<file path="config.mk">
export PLATFORM = ihp-sg13g2
export DESIGN_NAME = main_flat
export DESIGN_NICKNAME = d
export VERILOG_FILES = /design/src/rtl/main_if.sv /design/src/rtl/main.sv /design/src/flat_wrapper.sv
export SDC_FILE = /design/constraint.sdc
export NUM_CORES = 1
export LEC_CHECK = 0
export BUFFER_PORTS_ARGS = -buffer_cell sg13g2_buf_2
export CORE_AREA = 18 18 81 84
export CTS_CLUSTER_DIAMETER = 60
export DETAILED_ROUTE_END_ITERATION = 10
export DIE_AREA = 0 0 99 102
export SYNTH_ARGS = -nofsm -noshare
export SYNTH_HDL_FRONTEND = slang
export SYNTH_SLANG_ARGS = --single-unit
</file>
<file path="constraint.sdc">
create_clock -name clk -period 1.22 [get_ports clk]
set_input_delay 0.183 -clock clk [delete_from_list [all_inputs] [get_ports clk]]
set_output_delay 0.183 -clock clk [all_outputs]
set_load 0.005 [all_outputs]
</file>
<file path="src/rtl/main_if.sv">
// rtl/main_if.sv - sample/result bundle for the main function evaluator
interface main_if #(
  parameter int CNT_W = 8
);
  logic             a;
  logic             b;
  logic             c;
  logic             d;
  logic             en;
  logic             clr;
  logic             f;
  logic [3:0]       minterm;
  logic [2:0]       ones;
  logic             parity;
  logic             f_valid;
  logic [CNT_W-1:0] rise_cnt;

  modport master (
    output a, b, c, d, en, clr,
    input  f, minterm, ones, parity, f_valid, rise_cnt
  );

  modport slave (
    input  a, b, c, d, en, clr,
    output f, minterm, ones, parity, f_valid, rise_cnt
  );
endinterface

</file>
<file path="src/rtl/main.sv">
// rtl/main.sv - registered 4-input truth-table evaluator with rise counter
// Define MAIN_INPUT_SYNC_EN to pass a,b,c,d,en through two-flop synchronisers.
module main #(
  parameter logic [15:0] FUNC_TT = 16'hF888,
  parameter int          CNT_W   = 8
) (
  input logic   clk,
  input logic   rst_n,
  main_if.slave bus
);

  logic [4:0] smp;

`ifdef MAIN_INPUT_SYNC_EN
  logic [4:0] sync1_q;
  logic [4:0] sync2_q;

  always_ff @(posedge clk or negedge rst_n) begin
    if (!rst_n) begin
      sync1_q <= '0;
      sync2_q <= '0;
    end else begin
      sync1_q <= {bus.a, bus.b, bus.c, bus.d, bus.en};
      sync2_q <= sync1_q;
    end
  end

  assign smp = sync2_q;
`else
  assign smp = {bus.a, bus.b, bus.c, bus.d, bus.en};
`endif

  logic [3:0]       idx;
  logic             s_en;
  logic             f_new;
  logic [2:0]       ones_new;
  logic             rise;
  logic             f_q;
  logic [3:0]       minterm_q;
  logic [2:0]       ones_q;
  logic             parity_q;
  logic             valid_q;
  logic [CNT_W-1:0] cnt_q;

  assign idx      = smp[4:1];
  assign s_en     = smp[0];
  assign f_new    = FUNC_TT[idx];
  assign ones_new = {2'b00, idx[3]} + {2'b00, idx[2]} + {2'b00, idx[1]} + {2'b00, idx[0]};
  // A rise compares the incoming value against the value still held in f_q.
  assign rise     = s_en & f_new & ~f_q;

  always_ff @(posedge clk or negedge rst_n) begin
    if (!rst_n) begin
      f_q       <= 1'b0;
      minterm_q <= 4'd0;
      ones_q    <= 3'd0;
      parity_q  <= 1'b0;
      valid_q   <= 1'b0;
      cnt_q     <= '0;
    end else begin
      valid_q <= s_en;
      if (s_en) begin
        f_q       <= f_new;
        minterm_q <= idx;
        ones_q    <= ones_new;
        parity_q  <= ^idx;
      end
      if (bus.clr) begin
        cnt_q <= '0;
      end else if (rise && (cnt_q != {CNT_W{1'b1}})) begin
        cnt_q <= cnt_q + 1'b1;
      end
    end
  end

  assign bus.f        = f_q;
  assign bus.minterm  = minterm_q;
  assign bus.ones     = ones_q;
  assign bus.parity   = parity_q;
  assign bus.f_valid  = valid_q;
  assign bus.rise_cnt = cnt_q;

endmodule

</file>
<file path="src/flat_wrapper.sv">
// flat-port wrapper written by rule: the top's interface ports become plain ports
module main_flat 
#(
  parameter logic [15:0] FUNC_TT = 16'hF888,
  parameter int          CNT_W   = 8
)
  (clk, rst_n, bus_a, bus_b, bus_c, bus_d, bus_en, bus_clr, bus_f, bus_minterm, bus_ones, bus_parity, bus_f_valid, bus_rise_cnt);
  main_if #(.CNT_W(CNT_W)) bus_i ();
  input logic clk;
  input logic rst_n;
  input wire logic [$bits(bus_i.a)-1:0] bus_a;
  input wire logic [$bits(bus_i.b)-1:0] bus_b;
  input wire logic [$bits(bus_i.c)-1:0] bus_c;
  input wire logic [$bits(bus_i.d)-1:0] bus_d;
  input wire logic [$bits(bus_i.en)-1:0] bus_en;
  input wire logic [$bits(bus_i.clr)-1:0] bus_clr;
  output wire logic [$bits(bus_i.f)-1:0] bus_f;
  output wire logic [$bits(bus_i.minterm)-1:0] bus_minterm;
  output wire logic [$bits(bus_i.ones)-1:0] bus_ones;
  output wire logic [$bits(bus_i.parity)-1:0] bus_parity;
  output wire logic [$bits(bus_i.f_valid)-1:0] bus_f_valid;
  output wire logic [$bits(bus_i.rise_cnt)-1:0] bus_rise_cnt;
  assign bus_i.a = bus_a;
  assign bus_i.b = bus_b;
  assign bus_i.c = bus_c;
  assign bus_i.d = bus_d;
  assign bus_i.en = bus_en;
  assign bus_i.clr = bus_clr;
  assign bus_f = bus_i.f;
  assign bus_minterm = bus_i.minterm;
  assign bus_ones = bus_i.ones;
  assign bus_parity = bus_i.parity;
  assign bus_f_valid = bus_i.f_valid;
  assign bus_rise_cnt = bus_i.rise_cnt;
  main #(.FUNC_TT(FUNC_TT), .CNT_W(CNT_W)) u_core (.clk(clk), .rst_n(rst_n), .bus(bus_i));
endmodule
</file>
==> run_results.csv, run 1 <==
group,metric,value,unit
layout,layout_commonest_cell,"buf_2",
layout,n_antenna_cell,0,
global_routing,grt_pass1_wl,4270,um
synth,syn_area,1490,um2
cts,htreeDepth,2,
timing,finalCriticalPeriod,1.03,ns
layout,post-route-util,44.9,%
drt,drtPass1Iterations,4,
global_routing,grt_util_metal2,9.50,%
setup_path,worstPathArrival,1.11,ns
power,p_clk_share,19.8,%
worst_hold_path,hold_depth,1,
timing,finalHoldViolations,0,
place,gp_congestion,0.489,
synth,ys_seq_elements,17,
die,core,4010,um2
global_routing,antenna_found_initial,0,
synth,synth-seq-area-share,55.8,%
timing,fin_skew,0.0114,ns
drt,vias_per_cell,5.75,
power,total_power,1.10,mW
layout,final_cells,117,
die,fp.dieW,99,um
timing,grt_setup_unrepaired,"false",
timing,fin_tns_setup,0,ns
die,start_util,37.2,%
drt,drcViolationCount,0,
run_status,status,"complete, no violations",
drt,wl_metal4,13,um
worst_hold_path,min-delay-start,"bus_en",
layout,mostFrequentLayoutCells,"buf_2, dfrbpq_1, nor3_1",
setup_path,r2r_slack,0.19,ns
synth,synthTopCellsByArea,"dfrbpq_1, nor3_1, a21oi_1",
setup_path,path_max_fanout,7,
synth,ys_types,23,
power,irDropWorstVdd,4.57,mV
synth,avgSynthCellArea,18.4,um2
power,p_sw,0.184,mW
timing,drv_fanout,0,
place,dp_cells,109,
cts,cts_resized,0,
setup_path,r2r_start,"u_core.bus.rise_cnt[1]$_DFFE_PN0P_",
cts,clkTransAtPathRegs,0.06,ns
place,place_ws,0.154,ns
global_routing,grt_pass1_vias,730,
setup_path,worstSetupPathType,"register to register",
drt,wl_metal3,1360,um
cts,insertion_delay,0.20,ns
power,p_int,0.917,mW
power,p_per_area,611,nW/um2
place,dp_hpwl,2130,um
global_routing,grt_max_degree,9,
setup_path,reg2regPathDepth,4,
drt,final_antenna_net_count,0,
synth,ys_warn_count,1,
power,power_frac_seq,71.6,%
worst_hold_path,min_path_type,"input pin to register",
cts,root_buffer,"buf_2",
die,dieArea,10100,um2
layout,fill_cells,262,
layout,layout-drive-gt1-share,28.2,%
place,io_buffers,25,
timing,report.final.slew_viol_count,0,
die,n_tap_cell,0,
cts,cts_setup_buffers,0,
drt,wl_per_cell,23.2,um
cts,clock_path_buffers,2,
cts,cts_hold_buffers,0,
global_routing,grt-ovfl-total,0,
global_routing,grtUsagemetal3,6.65,%
timing,fin_crit_sh,84.3,%
power,power_frac_comb,8.6,%
setup_path,cp-end-kind,"register",
power,leakagePower,143,nW
timing,fmax,973,MHz
global_routing,grtUsagemetal4,0,%
synth,synthesis.nets,89,
die,die_h,102,um
die,row_count,17,
drt,wl,2710,um
cts,tritoncts,"built",
power,swShare,16.7,%
setup_path,timing.rr.end,"u_core.bus.rise_cnt[6]$_DFFE_PN0P_",
global_routing,grtUsageTotal,3.97,%
drt,drt_iter0_drc,36,
drt,vias,673,
timing,finalWorstSetupSlack,0.192,ns
cts,clock_sinks,17,
worst_hold_path,hold-path-endpoint,"u_core.bus.f_valid$_DFF_PN0_",
drt,wl_metal2,1330,um
synth,yosys.area.top_type,"dfrbpq_1",
layout,area_growth,20.8,%
synth,yosysTopAreaCellShare,55.8,%
timing,tightestPinTransition,0.262,ns
timing,max_slew_margin,89.5,%
layout,nets,124,
job,max_cap_violations,0,
timing,setup_violations,0,
setup_path,start_kind,"register",
cts,numCtsBuffers,5,
die,ios,26,
global_routing,top_usage_layer,"Metal2",
synth,netlist_instances,81,
setup_path,crit_required,1.30,ns
[stage by stage]
step           cell area (um2)  hold slack [ns]
3_3_place_gp              1740            0.298
4_1_cts                   1800            0.102
3_5_place_dp              1740            0.299
6_report                  1800            0.114
5_1_grt                   1800           0.0854
2_1_floorplan             1490            0.215
[sequential cells by signal (all words and copies together) (netlist names)]
| name | cells |
|---|---|
| u_core.bus.ones | 2 |
| u_core.bus.f | 1 |
| u_core.bus.f_valid | 1 |
| u_core.bus.rise_cnt | 8 |
| u_core.bus.minterm | 4 |
| u_core.bus.parity | 1 |
[final cells by class]
type	count	area [um2]	area share [%]
clock buffer	5	45.4	2.52
clock inverter	3	16.3	0.906
multi-input combinational	58	622	34.5
sequential	17	833	46.2
timing repair buffer	30	263	14.6
inverter	4	21.8	1.21
[logic make-up after synthesis]
group                     share of synthesized area [%]
xor gates and xnor gates                           2.92
DFF                                                55.8
and+or+nand+nor                                    24.8
buffers and inverters                              2.43
AOI/OAI and AO/OA                                  7.78
muxes                                              6.20
[cell usage after synthesis, drive strengths merged]
cell,n
and3,2
and4,3
xnor2,3
a21o,1
and2,3
a21oi,8
buf,2
nand3b,1
or2,1
nor4,1
inv,4
dfrbpq,17
o21ai,1
nor2b,1
nand2,3
mux2,5
nand2b,1
or3,1
nor3,11
a22oi,2
nand3,2
nor2,8
[per-layer routing]
| layer | part of all wire, % | vias to the layer above |
|---|---|---|
| Metal1 | - | 369 |
| Metal3 | 50 | 2 |
| Metal4 | 0.48 | 0 |
| Metal2 | 49 | 302 |
| Metal5 | 0 | - |
[power groups by stage]
stage	combinational (mW)	sequential, mW	clock (mW)
2_1_floorplan	0.0386	0.800	0
3_3_place_gp	0.0954	0.800	0
3_5_place_dp	0.0960	0.801	0
4_1_cts	0.0969	0.789	0.227
5_1_grt	0.105	0.791	0.253
6_report	0.0942	0.789	0.218
[critical path, stage by stage, from the launching register on]
cell and delay (ns):
dfrbpq_1 0.25, nand3_1 0.17, nor4_2 0.24, and4_1 0.22
nor3_1 0.04
[worst max-delay path by stage]
stage | from | end | cells after the start
floorplan | u_core.bus.rise_cnt[1]$_DFFE_PN0P_ | u_core.bus.rise_cnt[6]$_DFFE_PN0P_ | 4
global placement | bus_en | u_core.bus.rise_cnt[6]$_DFFE_PN0P_ | 5
detailed placement | bus_en | u_core.bus.rise_cnt[6]$_DFFE_PN0P_ | 5
CTS | u_core.bus.rise_cnt[1]$_DFFE_PN0P_ | u_core.bus.rise_cnt[6]$_DFFE_PN0P_ | 4
global route | u_core.bus.rise_cnt[1]$_DFFE_PN0P_ | u_core.bus.rise_cnt[6]$_DFFE_PN0P_ | 4
finish | u_core.bus.rise_cnt[1]$_DFFE_PN0P_ | u_core.bus.rise_cnt[6]$_DFFE_PN0P_ | 4
Power figures use the tool's default switching activity.
==> run 2, diff against run 1 <==
- clock period: 1.22 -> 1 ns (I/O delays scaled with it)
==> run 2 against run 1 <==
Worst setup slack got worse by 0.15 ns. Register-to-register slack got worse by 0.15 ns. Clock power increased by 21%. Sequential power up 22%. Via count rose by 8.2%. Flip-flop and latch count stayed put. Clock-buffer cell count is the same. Maximum frequency increased by 7.3%. Wire length grew 9.0%. Utilization increased by 3.5 points. Largest power group unchanged.
==> run_results.csv, run 2 (synthesis gave the netlist of run 1 again) <==
group,metric,value,unit
power,power_frac_seq,71.3,%
run_status,status,"complete, no violations",
layout,mostFrequentLayoutCells,"buf_2, buf_1, dfrbpq_1",
cts,insertion_delay,0.19,ns
place,placed_area,1830,um2
timing,setup_violations,0,
layout,area_growth,30.2,%
drt,drcViolationCount,0,
setup_path,worstPathArrival,1.03,ns
timing,tightestPinTransition,0.233,ns
die,core,4010,um2
timing,fmax,1040,MHz
setup_path,crit_start,"u_core.bus.f$_DFFE_PN0P_",
setup_path,path_max_fanout,5,
die,dieArea,10100,um2
power,total_power,1.35,mW
layout,final_cells,131,
power,power_frac_comb,9.2,%
drt,drtPass1Iterations,4,
die,n_tap_cell,0,
layout,largest_reg_flops,8,
timing,finalHoldViolations,0,
timing,grt_setup_unrepaired,"true",
place,dp_hpwl,2290,um
timing,report.final.slew_viol_count,0,
layout,nets,138,
worst_hold_path,min_path_type,"input pin to register",
layout,multi_input_area,655,um2
layout,final_area,1940,um2
setup_path,start_kind,"register",
cts,htreeDepth,2,
drt,drt_iter0_drc,34,
layout,n_antenna_cell,0,
drt,vias,728,
drt,final_antenna_net_count,0,
drt,wl,2960,um
place,dp_cells,121,
die,start_util,37.2,%
job,max_cap_violations,0,
die,ios,26,
setup_path,r2r_start,"u_core.bus.f$_DFFE_PN0P_",
setup_path,worstSetupPathType,"register to register",
timing,finalCriticalPeriod,0.958,ns
global_routing,grtUsageTotal,4.21,%
cts,clock_sinks,17,
cts,cts_hold_buffers,0,
die,fp.dieW,99,um
layout,fill_cells,243,
power,irDropWorstVdd,2.65,mV
timing,drv_fanout,0,
die,row_count,17,
power,swShare,16.7,%
drt,wl_per_cell,22.6,um
global_routing,grt-ovfl-total,0,
layout,final-seq-area,835,um2
power,p_clk_share,19.5,%
global_routing,grt_pass1_wl,4610,um
place,io_buffers,25,
setup_path,cp-end-kind,"register",
setup_path,crit_required,1.07,ns
global_routing,antenna_found_initial,0,
worst_hold_path,min-delay-start,"bus_clr",
global_routing,grt_max_degree,9,
place,gp_congestion,0.490,
cts,clock_path_buffers,2,
global_routing,grt_pass1_vias,747,
cts,root_buffer,"buf_2",
timing,fin_skew,0.00111,ns
die,die_h,102,um
cts,clkTransAtPathRegs,0.06,ns
power,p_int,1.12,mW
drt,vias_per_cell,5.56,
power,leakagePower,138,nW
cts,tritoncts,"built",
timing,max_slew_margin,90.7,%
layout,layout-drive-gt1-share,32.1,%
layout,layout_commonest_cell,"buf_2",
power,p_per_area,695,nW/um2
power,p_sw,0.225,mW
timing,fin_crit_sh,95.8,%
cts,numCtsBuffers,5,
-- run 2: worst max-delay path, cell delays in order, from the launching register on --
cell and delay, ns:
dfrbpq_1 0.19, nand3b_1 0.15, nor4_2 0.16, buf_2 0.13, buf_2 0.10, a21oi_2 0.06, nor2_2 0.06
-- run 2: what timing repair did --
action,in CTS,in global routing
setup endpoints to repair,0,4
setup buffers,0,2
endpoints found under the hold margin,0,0
resized for setup,0,8
-- run 2: worst paths after layout --
path | to | slack (ns) | cells after the start
worst max-delay path | u_core.bus.rise_cnt[7]$_DFFE_PN0P_ | 0.04 | 6
worst min-delay path | u_core.bus.rise_cnt[1]$_DFFE_PN0P_ | 0.13 | 2
worst max register to register | u_core.bus.rise_cnt[7]$_DFFE_PN0P_ | 0.04 | 6
worst min register to register | u_core.bus.minterm[1]$_DFFE_PN0P_ | 0.32 | 1
max in group asynchronous | u_core.bus.minterm[1]$_DFFE_PN0P_ | 0.55 | 2
min in group asynchronous | u_core.bus.rise_cnt[2]$_DFFE_PN0P_ | 0.15 | 1
-- run 2: layer usage --
layer   global-route usage, %  share of wire (%)  wire (um)
Metal4                      0                1.0         31
Metal2                   9.97                 51       1500
Metal5                      0               0.44         13
Metal3                   7.13                 48       1410
-- run 2: power by group through the flow --
stage | Clock (mW) | Sequential [mW] | Combinational, mW
final | 0.263 | 0.963 | 0.123
after floorplan | 0 | 0.977 | 0.0471
after global placement | 0 | 0.975 | 0.124
after detailed placement | 0 | 0.976 | 0.126
after CTS | 0.273 | 0.962 | 0.126
after global routing | 0.304 | 0.964 | 0.137
-- run 2: metrics by stage --
stage	setup slack, ns	hold WS, ns	utilization, %	setup TNS [ns]
6_report	0.0417	0.129	48.4	0
2_1_floorplan	0.101	0.182	-	0
3_3_place_gp	0.0549	0.300	45.6	0
4_1_cts	0.0428	0.124	47.1	0
3_5_place_dp	0.0238	0.305	45.6	0
5_1_grt	-0.0189	0.114	48.4	-0.0275
-- run 2: final cells by class --
type | count | area share, %
clock buffers | 5 | 2.34
clock inverters | 3 | 0.841
inverters | 4 | 1.12
multi-input cells | 58 | 33.7
flip-flops and latches | 17 | 43.0
repair buffers | 44 | 19.0
